<file path="src/rtl/mnist_pattern_streamer.sv">
// mnist_pattern_streamer: replays stored frames byte-per-cycle into a classifier and
// filters its captured outputs into a debounced valid/stable result.
`default_nettype none

module mnist_pattern_streamer #(
  parameter int NUM_PATTERNS    = 4,
  parameter int BYTES_PER_FRAME = 32,
  parameter int DWELL_CYCLES    = 6000000,
  parameter int LATCH_OFFSET    = 1,
  parameter int STABLE_FRAMES   = 3,
  parameter int DISCARD_FRAMES  = 1
) (
  input  logic                                          clk,
  input  logic                                          rst_n,
  input  logic                                          mode_auto,
  input  logic                                          sel_next,
  input  logic                                          pat_wr_en,
  input  logic [$clog2(NUM_PATTERNS*BYTES_PER_FRAME)-1:0] pat_wr_addr,
  input  logic [7:0]                                    pat_wr_data,
  input  logic [3:0]                                    dut_index,
  input  logic [7:0]                                    dut_value,
  output logic [7:0]                                    stream_byte,
  output logic                                          frame_start,
  output logic [$clog2(NUM_PATTERNS)-1:0]               pattern_id,
  output logic [3:0]                                    result_index,
  output logic [7:0]                                    result_value,
  output logic                                          result_valid,
  output logic                                          result_stable
);

  localparam int AW = $clog2(NUM_PATTERNS*BYTES_PER_FRAME);
  localparam int SW = $clog2(BYTES_PER_FRAME);
  localparam int PW = $clog2(NUM_PATTERNS);
  localparam int DW = $clog2(DWELL_CYCLES+1);
  localparam int CW = $clog2(STABLE_FRAMES+1);
  localparam int XW = $clog2(DISCARD_FRAMES+2);
  localparam logic [PW-1:0] LAST_PID = PW'(NUM_PATTERNS-1);

  logic [7:0]    mem_q [NUM_PATTERNS*BYTES_PER_FRAME];

  logic [SW-1:0] slot_q,    slot_d;
  logic [DW-1:0] dwell_q,   dwell_d;
  logic          pend_q,    pend_d;
  logic [PW-1:0] pid_q,     pid_d;
  logic [7:0]    sbyte_q;
  logic          fstart_q;
  logic [3:0]    ridx_q,    ridx_d;
  logic [7:0]    rval_q,    rval_d;
  logic          rvalid_q,  rvalid_d;
  logic          rstable_q, rstable_d;
  logic [CW-1:0] scnt_q,    scnt_d;
  logic [XW-1:0] disc_q,    disc_d;
  logic          sel_q;

  logic          wrap, dwell_hit, sel_rise, req, switch_now, cap;
  logic [AW-1:0] rd_addr;

  // Byte count is a power of two, so the frame address is a plain concatenation.
  assign rd_addr = {pid_q, slot_q};

  always_comb begin
    wrap       = (slot_q == SW'(BYTES_PER_FRAME-1));
    dwell_hit  = mode_auto && !pend_q && (dwell_q == DW'(DWELL_CYCLES-1));
    sel_rise   = sel_next && !sel_q;
    req        = mode_auto ? dwell_hit : sel_rise;
    switch_now = wrap && pend_q;
    cap        = (slot_q == SW'(LATCH_OFFSET));

    slot_d = slot_q + 1'b1;

    // Dwell restarts from the switch itself: the count idles at zero while a
    // switch waits for the frame boundary, so each dwell is a whole number of frames.
    if (!mode_auto || pend_q || dwell_hit) dwell_d = '0;
    else                                   dwell_d = dwell_q + 1'b1;

    pend_d = switch_now ? req : (pend_q || req);

    pid_d = pid_q;
    if (switch_now) pid_d = (pid_q == LAST_PID) ? '0 : pid_q + 1'b1;

    ridx_d    = ridx_q;
    rval_d    = rval_q;
    rvalid_d  = rvalid_q;
    rstable_d = rstable_q;
    scnt_d    = scnt_q;
    disc_d    = disc_q;

    if (switch_now) begin
      rvalid_d  = 1'b0;
      rstable_d = 1'b0;
      scnt_d    = '0;
      disc_d    = '0;
    end else if (cap) begin
      if (disc_q < XW'(DISCARD_FRAMES)) begin
        disc_d = disc_q + 1'b1;
      end else begin
        ridx_d   = dut_index;
        rval_d   = dut_value;
        rvalid_d = 1'b1;
        if (rvalid_q && (dut_index == ridx_q))
          scnt_d = (scnt_q == CW'(STABLE_FRAMES)) ? scnt_q : scnt_q + 1'b1;
        else
          scnt_d = CW'(1);
        rstable_d = (scnt_d == CW'(STABLE_FRAMES));
      end
    end
  end

  // Frame memory survives reset; nonblocking write gives read-old-data on collision.
  always_ff @(posedge clk) begin
    if (pat_wr_en) mem_q[pat_wr_addr] <= pat_wr_data;
  end

  always_ff @(posedge clk or negedge rst_n) begin
    if (!rst_n) begin
      slot_q    <= '0;
      dwell_q   <= '0;
      pend_q    <= 1'b0;
      pid_q     <= '0;
      sbyte_q   <= '0;
      fstart_q  <= 1'b0;
      ridx_q    <= '0;
      rval_q    <= '0;
      rvalid_q  <= 1'b0;
      rstable_q <= 1'b0;
      scnt_q    <= '0;
      disc_q    <= '0;
      sel_q     <= 1'b0;
    end else begin
      slot_q    <= slot_d;
      dwell_q   <= dwell_d;
      pend_q    <= pend_d;
      pid_q     <= pid_d;
      sbyte_q   <= mem_q[rd_addr];
      fstart_q  <= (slot_q == '0);
      ridx_q    <= ridx_d;
      rval_q    <= rval_d;
      rvalid_q  <= rvalid_d;
      rstable_q <= rstable_d;
      scnt_q    <= scnt_d;
      disc_q    <= disc_d;
      sel_q     <= sel_next;
    end
  end

  assign stream_byte   = sbyte_q;
  assign frame_start   = fstart_q;
  assign pattern_id    = pid_q;
  assign result_index  = ridx_q;
  assign result_value  = rval_q;
  assign result_valid  = rvalid_q;
  assign result_stable = rstable_q;

endmodule

`default_nettype wire

</file>
<file path="config.mk">
export PLATFORM = ihp-sg13g2
export DESIGN_NAME = mnist_pattern_streamer
export DESIGN_NICKNAME = d
export VERILOG_FILES = /design/src/rtl/mnist_pattern_streamer.sv
export SDC_FILE = /design/constraint.sdc
export NUM_CORES = 1
export LEC_CHECK = 0
export BUFFER_PORTS_ARGS = -buffer_cell sg13g2_buf_4
export CORE_MARGIN = 25
export CORE_UTILIZATION = 40
export DETAILED_ROUTE_END_ITERATION = 10
export PLACE_DENSITY = 0.66
export RECOVER_POWER = 25
export REMOVE_ABC_BUFFERS = 1
export SYNTH_ARGS = -nofsm -noshare
export SYNTH_HDL_FRONTEND = slang
export SYNTH_SLANG_ARGS = --single-unit
export TNS_END_PERCENT = 10
</file>
<file path="constraint.sdc">
create_clock -name clk -period 4 [get_ports clk]
set_input_delay 0.8 -clock clk [delete_from_list [all_inputs] [get_ports clk]]
set_output_delay 0.8 -clock clk [all_outputs]
set_load 0.02 [all_outputs]
</file>
==> flow_summary.ini, run 1 <==
[power_and_ir_drop]
total_power_mw = 27.7
p_clk_share_pct = 37.7
sw_frac_of_total_pct = 15.2
power_density_nw_per_um2 = 258
comb_power_share_pct = 4.3
vdd_ir_drop_max_mv = 3.19
p_sw_mw = 4.23
power.leakage_nw = 8320
internal_power_mw = 23.5
power_frac_seq_pct = 58.0

[synth]
syn_area_per_cell_um2 = 27.7
synth_top_flop_cell = dfrbpq_1
syn_area_um2 = 92200
syn_inst = 3331
ys_seq_area_share_pct = 57.5
ys_ff_latch = 1083
yosysUniqueCellTypes = 36
yosysWarningCount = 1

[sta]
fin_ws_ns = 1.15
fmax_mhz = 351
rsz0062_at_grt = false
slew_viol_final = 0
fin_crit_sh_pct = 71.2
hold_viol_final = 0
setup_viol = 0
skew_ns = 0.0159
tns_ns = 0
tightest_slew_ns = 0.781
drv_fanout = 1
max_slew_margin_pct = 68.8
period_needed_ns = 2.85

[cts]
hold_buffers = 0
cts_root_buf = buf_16
clock_latency_ns = 0.41
cts_tree = built
cts_resized = 0
clk_pin_slew_ns = 0.02
htree_levels = 5
numCtsBuffers = 185
clock_path_buffers = 4
cts_sinks = 1083
postCtsSetupBuffers = 0

[placement]
dpl-instance-area_um2 = 99000
gp_congestion = 0.478
place_hpwl_um = 133000
post-place-ws_ns = 0.725
io_buffers = 56

[worst_hold_path]
hp-class = reg2reg
hold_depth = 2
hold_start = result_stable$_DFFE_PN0P_

[critical_path]
path_buf_inv = 2
path_max_fanout = 8
worst-path-stages = 6
slowest_stage = nor2_1
critPathCaptureType = flip-flop
arrival_ns = 3.13
start_kind = input pin
slowest_delay_ns = 0.76
rr_startpoint = slot_q[0]$_DFF_PN0_
reg2regPathDepth = 8
cpLargestDelayFamily = simple AND/OR/NAND/NOR gates
cp_cell_sequence = buf_4 > buf_1 > nor2b_1 > nand3_1 > nor2_1 > mux2_1
path_class = in2reg
crit_required_ns = 4.28
critPathLaunch = pat_wr_addr[3]

[floorplan]
start_util_pct = 40.4
die_area_um2 = 281000
die_x_um = 530
coreArea_um2 = 228000
pin_count = 57
die_h_um = 530
rows = 126
n_tap_cell = 0

[final_layout]
multiInputGateArea_um2 = 34800
fillers = 12200
seqCellArea_um2 = 53100
nets = 4596
final_area_um2 = 108000
syn_to_final_growth_pct = 16.6
n_antenna_cell = 0
most-common-layout-cells = 1095 x mux2_1, 1083 x dfrbpq_1, 1024 x tiehi
drive_gt1_share_pct = 5.38
final_common_cell = mux2_1

[global_routing]
grt_usage_pct = 8.08
overflow = 0
antenna_found_initial = 1
grt_pass1_wl_um = 258000
grt_pass1_vias = 31200
grt_start_max_net_pins = 17

[detailed_routing]
vias = 28100
drt_iter0_markers = 1114
drc = 0
viasPerCell = 6.15
firstDrtPassIters = 4
drt-total-wl_um = 178000
wl_per_cell_um = 39.0
ant_nets = 0

[outcome]
status = complete, but fails checks
violations = fanout limit

[run]
cap_violations = 0
[sequential cells by signal, indices dropped and copies added, names as in the netlist, 2 cells and up]
signal        count
mem_q          1024
dwell_q          23
result_value      8
stream_byte       8
slot_q            5
result_index      4
disc_q            2
pattern_id        2
scnt_q            2
[path summary, 6_finish.rpt]
check / slack (ns) / endpoint
max in group asynchronous: 2.30 / stream_byte[0]$_DFF_PN0_
min in group asynchronous: 0.74 / dwell_q[13]$_DFF_PN0_
setup reg to reg: 1.21 / stream_byte[6]$_DFF_PN0_
hold reg to reg: 0.30 / result_stable$_DFFE_PN0P_
setup / recovery: 1.15 / mem_q[118][7]$_DFFE_PP_
hold / removal: 0.30 / result_stable$_DFFE_PN0P_
[layout make-up]
cell class	instances	area share (%)
multi-input cells	1827	32.4
clock buffers	194	8.18
tie cells	1024	6.91
flip-flops and latches	1083	49.3
repair buffers	431	3.13
inverters	12	0.0624
[per-layer routing]
metal / track usage (%) / wire length [um]
Metal5: 0 / 3
Metal4: 0.0220 / 1880
Metal2: 18.3 / 90700
Metal3: 14.3 / 85800
[worst reg2reg max path, stage delays in order, from the launching register on]
cell and delay [ns]:
dfrbpq_1 0.40, buf_1 0.33, buf_1 0.40, buf_1 0.36
mux4_1 0.31, mux2_1 0.14, a221oi_1 0.32, and2_1 0.16
a22oi_1 0.19
[cells by family (layout without fill, tap and decap cells)]
| logic type | count (synthesis) | in the layout | share of synthesized area [%] |
|---|---|---|---|
| AOI/OAI and AO/OA | 55 | 55 | 0.611 |
| xor gates and xnor gates | 32 | 32 | 0.504 |
| buffers and inverters | 420 | 637 | 4.71 |
| DFF | 1083 | 1083 | 57.5 |
| muxes | 1382 | 1382 | 33.4 |
| other | 1 | 1024 | 0.00787 |
| and+or+nand+nor | 358 | 358 | 3.25 |
[through the flow]
stage / hold WS (ns) / utilization [%] / std cells
floorplan: 0.264 / - / 3946
global placement: 0.275 / 43.3 / 4377
detailed placement: 0.291 / 43.3 / 4377
CTS: 0.298 / 47.2 / 4571
global route: 0.312 / 47.1 / 4571
finish: 0.297 / 47.1 / 4571
[power groups by stage]
stage	sequential (mW)	combinational, mW	clock [mW]
6_report	16.1	1.19	10.5
5_1_grt	16.1	1.30	10.9
2_1_floorplan	16.1	0.796	0
4_1_cts	16.1	1.19	10.5
3_5_place_dp	16.2	1.18	0
3_3_place_gp	16.2	1.17	0
[cell usage after synthesis, types with 15 or more instances]
master / count / area [um2]
nand3_1: 27 / 245
o21ai_1: 20 / 181
buf_8: 23 / 543
or2_1: 19 / 172
nand4_1: 27 / 294
and2_1: 15 / 136
buf_2: 167 / 1520
nand2_1: 73 / 530
nor2_1: 138 / 1000
xor2_1: 19 / 276
mux4_1: 287 / 10900
mux2_1: 1095 / 19900
buf_1: 138 / 1000
buf_4: 78 / 1130
dfrbpq_1: 1083 / 53100
Power figures use the tool's default switching activity.
==> run 2, diff against run 1 <==
--- a/config.mk
+++ b/config.mk
@@ -5,11 +5,12 @@
 export SDC_FILE = /design/constraint.sdc
 export NUM_CORES = 1
 export LEC_CHECK = 0
+export ABC_AREA = 1
 export BUFFER_PORTS_ARGS = -buffer_cell sg13g2_buf_4
 export CORE_MARGIN = 25
 export CORE_UTILIZATION = 40
 export DETAILED_ROUTE_END_ITERATION = 10
-export PLACE_DENSITY = 0.66
+export PLACE_DENSITY = 0.68
 export RECOVER_POWER = 25
 export REMOVE_ABC_BUFFERS = 1
 export SYNTH_ARGS = -nofsm -noshare
==> constraint.sdc (replaced) <==
create_clock -name clk -period 2.3 [get_ports clk]
set_input_delay 0.46 -clock clk [delete_from_list [all_inputs] [get_ports clk]]
set_output_delay 0.46 -clock clk [all_outputs]
set_load 0.02 [all_outputs]
==> flow_summary.ini, run 2 <==
[sta]
period_needed_ns = 2.10
whs_ns = 0.214
drv_fanout = 1
rsz0062_at_grt = false
skew_ns = 0.0217
fmax_mhz = 477
max_slew_margin_pct = 72.4
slew_viol_final = 0
tightest_slew_ns = 0.692
fin_crit_sh_pct = 91.1
setup_viol = 0
hold_viol_final = 0

[detailed_routing]
firstDrtPassIters = 5
wl_metal2_um = 102000
viasPerCell = 6.21
drt-total-wl_um = 203000
wl_per_cell_um = 30.6
vias = 41200
wl_metal4_um = 9770
drc = 0
metal3_length_um = 91500
drt_iter0_markers = 2721
ant_nets = 0

[final_layout]
regMostFlops = mem_q
nets = 6665
fin_util_pct = 49.3
most-common-layout-cells = 1356 x nand2_1, 1083 x dfrbpq_1, 1051 x o21ai_1
syn_to_final_growth_pct = 22.5
layoutNonFillerInstCount = 6640
n_antenna_cell = 0
reg_top3 = mem_q x1024, dwell_q x23
drive_gt1_share_pct = 5.86
final_common_cell = nand2_1
fillers = 12300
largest_reg_flops = 1024

[global_routing]
overflow = 0
antenna_found_initial = 0
grt_usage_pct = 9.56
grt_start_max_net_pins = 17
grt_pass1_wl_um = 300000
grt_pass1_vias = 40600

[cts]
cts_tree = built
numCtsBuffers = 185
cts_sinks = 1083
clk_pin_slew_ns = 0.02
hold_buffers = 0
clock_path_buffers = 4
clock_latency_ns = 0.43
cts_root_buf = buf_16
htree_levels = 5

[critical_path]
critPathCaptureType = flip-flop
path_max_fanout = 8
arrival_ns = 2.36
crit_required_ns = 2.57
path_class = in2reg
start_kind = input pin

[power_and_ir_drop]
vdd_ir_drop_max_mv = 26.0
internal_power_mw = 40.3
power.leakage_nw = 7450
p_sw_mw = 7.61
p_clk_share_pct = 38.0
comb_power_share_pct = 3.7
sw_frac_of_total_pct = 15.9
power_density_nw_per_um2 = 449
power_frac_seq_pct = 58.3

[synth]
yosys-top-cells-count = 1355 x nand2_1, 1083 x dfrbpq_1, 1051 x o21ai_1
synth.top_cell.area_share_pct = 60.8
syn_area_per_cell_um2 = 17.1
syn_inst = 5113
ys_ff_latch = 1083
synth_area_leaders = dfrbpq_1 61%, nand2_1 11%, o21ai_1 11%
ys_seq_area_share_pct = 60.8
synth.most_common_cell = nand2_1
syn_area_um2 = 87200
yosysUniqueCellTypes = 32
synth_top_flop_cell = dfrbpq_1
yosysWarningCount = 1
netlist.top_cell.by_area = dfrbpq_1

[worst_hold_path]
hp-class = in2reg

[run]
cap_violations = 0

[floorplan]
die_h_um = 517
start_util_pct = 40.2
pin_count = 57
coreArea_um2 = 217000
die_area_um2 = 267000
n_tap_cell = 0
rows = 123
die_x_um = 517

[placement]
gp_congestion = 0.489
io_buffers = 56
placed_cells = 6446
place_hpwl_um = 154000

[outcome]
status = complete, but fails checks
violations = fanout limit
==> run 2: changes by cell type in the layout (fill, tap and decap cells not counted), moves of 146 or more <==
| cell | delta |
|---|---|
| nand2_1 | +1283 |
| mux2_1 | -1085 |
| o21ai_1 | +1031 |
| a22oi_1 | +405 |
| buf_1 | +308 |
| mux4_1 | -287 |
| a21oi_1 | +146 |
==> run 2: critical path, stage by stage <==
cell and delay [ns]:
dlygate4sd2_1 0.20, nand2b_1 0.23, nor3_1 0.23, buf_1 0.14
buf_1 0.41, nand2_1 0.37, buf_1 0.20, o21ai_1 0.11
==> run 2: cells by family after synthesis <==
| logic type | count (synthesis) | synth area share (%) |
|---|---|---|
| flip-flops | 1083 | 60.8 |
| multiplexers | 10 | 0.208 |
| XOR/XNOR | 5 | 0.0832 |
| other | 1 | 0.00832 |
| buffers and inverters | 622 | 5.09 |
| AND/OR/NAND/NOR | 1690 | 14.8 |
| AO/OA/AOI/OAI | 1702 | 19.0 |
==> run 2: cell type report <==
class | instances | area, um2 | share of cell area [%]
Clock buffer | 194 | 8800 | 8.24
Inverter | 51 | 278 | 0.260
Multi-Input combinational cell | 3407 | 29700 | 27.8
Sequential cell | 1083 | 53100 | 49.7
Tie cell | 1024 | 7430 | 6.96
Timing Repair Buffer | 881 | 7540 | 7.06
==> run 2: routing by layer <==
| metal | vias up | GRT usage (%) | share of wire [%] |
|---|---|---|---|
| Metal2 | 19500 | 22.8 | 50 |
| Metal5 | - | 0 | 0.090 |
| Metal3 | 1224 | 15.8 | 45 |
| Metal1 | 20500 | - | - |
| Metal4 | 21 | 0.290 | 4.8 |
==> run 2: through the flow <==
step	area [um2]	setup slack [ns]	setup TNS, ns	power, mW
global route	107000	0.0555	0	49.0
floorplan	90500	-4.10	-104.95	29.1
CTS	107000	0.0874	0	48.0
global placement	98200	0.0748	0	29.8
detailed placement	98200	0.0780	0	29.9
finish	107000	0.205	0	48.0
==> run 2: power groups by stage <==
stage               registers, mW  clock network (mW)  logic [mW]
floorplan                    28.0                   0        1.12
global placement             28.1                   0        1.64
detailed placement           28.2                   0        1.71
CTS                          28.0                18.3        1.72
global route                 28.1                19.0        1.99
finish                       28.0                18.2        1.76
==> run 2: worst paths after layout <==
kind / cells after the start / endpoint / slack, ns / start
worst max-delay path: 8 / mem_q[4][1]$_DFFE_PP_ / 0.20 / pat_wr_addr[0]
worst min register to register: 1 / dwell_q[0]$_DFF_PN0_ / 0.27 / dwell_q[0]$_DFF_PN0_
max in group asynchronous: 4 / dwell_q[19]$_DFF_PN0_ / 1.09 / rst_n
worst max register to register: 13 / stream_byte[0]$_DFF_PN0_ / 0.21 / slot_q[0]$_DFF_PN0_
min in group asynchronous: 1 / stream_byte[1]$_DFF_PN0_ / 0.55 / rst_n
worst min-delay path: 3 / result_index[0]$_DFFE_PN0P_ / 0.21 / dut_index[0]
==> run 2: timing repair <==
action,in CTS,in global routing
setup buffers,0,0
endpoints found under the setup margin,0,1
gates resized for setup,0,1
==> run 3, diff against run 2 <==
--- a/config.mk
+++ b/config.mk
@@ -10,6 +10,7 @@
 export CORE_MARGIN = 25
 export CORE_UTILIZATION = 40
 export DETAILED_ROUTE_END_ITERATION = 10
+export GPL_ROUTABILITY_DRIVEN = 0
 export PLACE_DENSITY = 0.68
 export RECOVER_POWER = 25
 export REMOVE_ABC_BUFFERS = 1
==> constraint.sdc (replaced) <==
create_clock -name clk -period 2.3 [get_ports clk]
set_input_delay 0.115 -clock clk [delete_from_list [all_inputs] [get_ports clk]]
set_output_delay 0.115 -clock clk [all_outputs]
set_load 0.02 [all_outputs]
==> flow_summary.ini, run 3 (synthesis results as in run 2) <==
[critical_path]
cpLargestDelayFamily = buffers and inverters
cp_cell_sequence = nand2_1 > inv_1 > buf_8 > buf_2 > buf_1 > a22oi_1 > and2_1 > a221oi_1 > nor4_1 > buf_1 > or2_1 > a21oi_1
slowest_delay_ns = 0.31
start_kind = flip-flop
crit_required_ns = 2.59
path_max_fanout = 8
cpMostUsedCell = buf_1
path_buf_inv = 5
critPathCaptureType = flip-flop
arrival_ns = 2.47
path_class = reg2reg
slowest_stage = inv_1

[placement]
io_buffers = 56
place_hpwl_um = 153000
placed_cells = 6414
post-place-ws_ns = 0.145

[sta]
fin_crit_sh_pct = 94.9
drv_fanout = 1
fmax_mhz = 458
setup_viol = 0
fin_ws_ns = 0.116
rsz0062_at_grt = false
tightest_slew_ns = 0.590
period_needed_ns = 2.18
slew_viol_final = 0
hold_viol_final = 0
max_slew_margin_pct = 76.5
skew_ns = 0.0162
whs_ns = 0.196

[final_layout]
most-common-layout-cells = 1356 x nand2_1, 1083 x dfrbpq_1, 1051 x o21ai_1
n_antenna_cell = 0
nets = 6650
largest_reg_flops = 1024
fillers = 12200
reg_top3 = mem_q x1024, dwell_q x23
layoutNonFillerInstCount = 6625
regMostFlops = mem_q
final_common_cell = nand2_1
fin_util_pct = 49.1
syn_to_final_growth_pct = 21.9
drive_gt1_share_pct = 4.94

[floorplan]
start_util_pct = 40.2
rows = 123
n_tap_cell = 0
die_area_um2 = 267000
pin_count = 57
die_h_um = 517
coreArea_um2 = 217000
die_x_um = 517

[cts]
cts_sinks = 1083
cts_resized = 0
clock_path_buffers = 4
cts_tree = built
numCtsBuffers = 185
clock_latency_ns = 0.42
cts_root_buf = buf_16
clk_pin_slew_ns = 0.02
htree_levels = 5

[detailed_routing]
wl_metal4_um = 9120
vias = 41100
drt_iter0_markers = 2426
drt-total-wl_um = 202000
ant_nets = 0
drc = 0
viasPerCell = 6.21
firstDrtPassIters = 5
wl_metal2_um = 101000
metal3_length_um = 91600
wl_per_cell_um = 30.5

[global_routing]
antenna_found_initial = 3
busiest_layer = Metal2
grt_start_max_net_pins = 17
grt_pass1_vias = 40700
grt_pass1_wl_um = 300000
grt.metal2_usage_pct = 22.6
overflow = 0
metal3_usage_pct = 15.9
grt_usage_pct = 9.56
use_metal4_pct = 0.352

[power_and_ir_drop]
total_power_mw = 48.0
power_density_nw_per_um2 = 451
power.leakage_nw = 7510
vdd_ir_drop_max_mv = 26.8

[run]
cap_violations = 0

[worst_hold_path]
hp-class = in2reg

[outcome]
status = complete, but fails checks
violations = fanout limit
run 3: area by class of cell:
class                           instances  area [um2]  share of cell area [%]
Sequential cell                      1083       53100                    49.9
Timing Repair Buffer                  866        7050                    6.64
Multi-Input combinational cell       3407       29700                    27.9
Tie cell                             1024        7430                    6.99
Clock buffer                          194        8800                    8.28
Inverter                               51         278                   0.261
run 3: metrics by stage:
stage / area, um2 / TNS, ns
4_1_cts: 107000 / 0
3_5_place_dp: 97500 / 0
2_1_floorplan: 90500 / -104.95
5_1_grt: 106000 / 0
6_report: 106000 / 0
3_3_place_gp: 97500 / 0
run 3: report_power, final:
group,internal (mW),total (mW),switching (mW)
sequential,27.5,28.0,0.537
combinational,0.606,1.73,1.12
clock,12.3,18.2,5.97
run 3: path summary, 6_finish.rpt:
| kind | startpoint | slack (ns) | to | cells past startpoint |
|---|---|---|---|---|
| worst max register to register | slot_q[0]$_DFF_PN0_ | 0.12 | stream_byte[3]$_DFF_PN0_ | 12 |
| min in group asynchronous | rst_n | 0.51 | slot_q[3]$_DFF_PN0_ | 2 |
| worst max-delay path | slot_q[0]$_DFF_PN0_ | 0.12 | stream_byte[3]$_DFF_PN0_ | 12 |
| max in group asynchronous | rst_n | 1.14 | result_index[1]$_DFFE_PN0P_ | 5 |
| worst min register to register | dwell_q[0]$_DFF_PN0_ | 0.28 | dwell_q[0]$_DFF_PN0_ | 1 |
| worst min-delay path | pat_wr_en | 0.20 | mem_q[105][5]$_DFFE_PP_ | 5 |
run 3: timing repair:
item	CTS	global route
setup buffers	0	0
hold buffers	17	0
endpoints found under the setup margin	0	0
endpoints found under the hold margin	22	0
run 3: tightest hold or removal path, delay by kind of cell:
| kind | cells | cell delay, ns |
|---|---|---|
| and+or+nand+nor | 3 | 0.34 |
| AOI/OAI and AO/OA | 1 | 0.06 |
| buffers and inverters | 1 | 0.06 |
run 3: per-layer routing:
metal | up-vias | share of wire (%)
Metal2 | 19400 | 50
Metal1 | 20500 | -
Metal4 | 20 | 4.5
Metal5 | - | 0.069
Metal3 | 1178 | 45
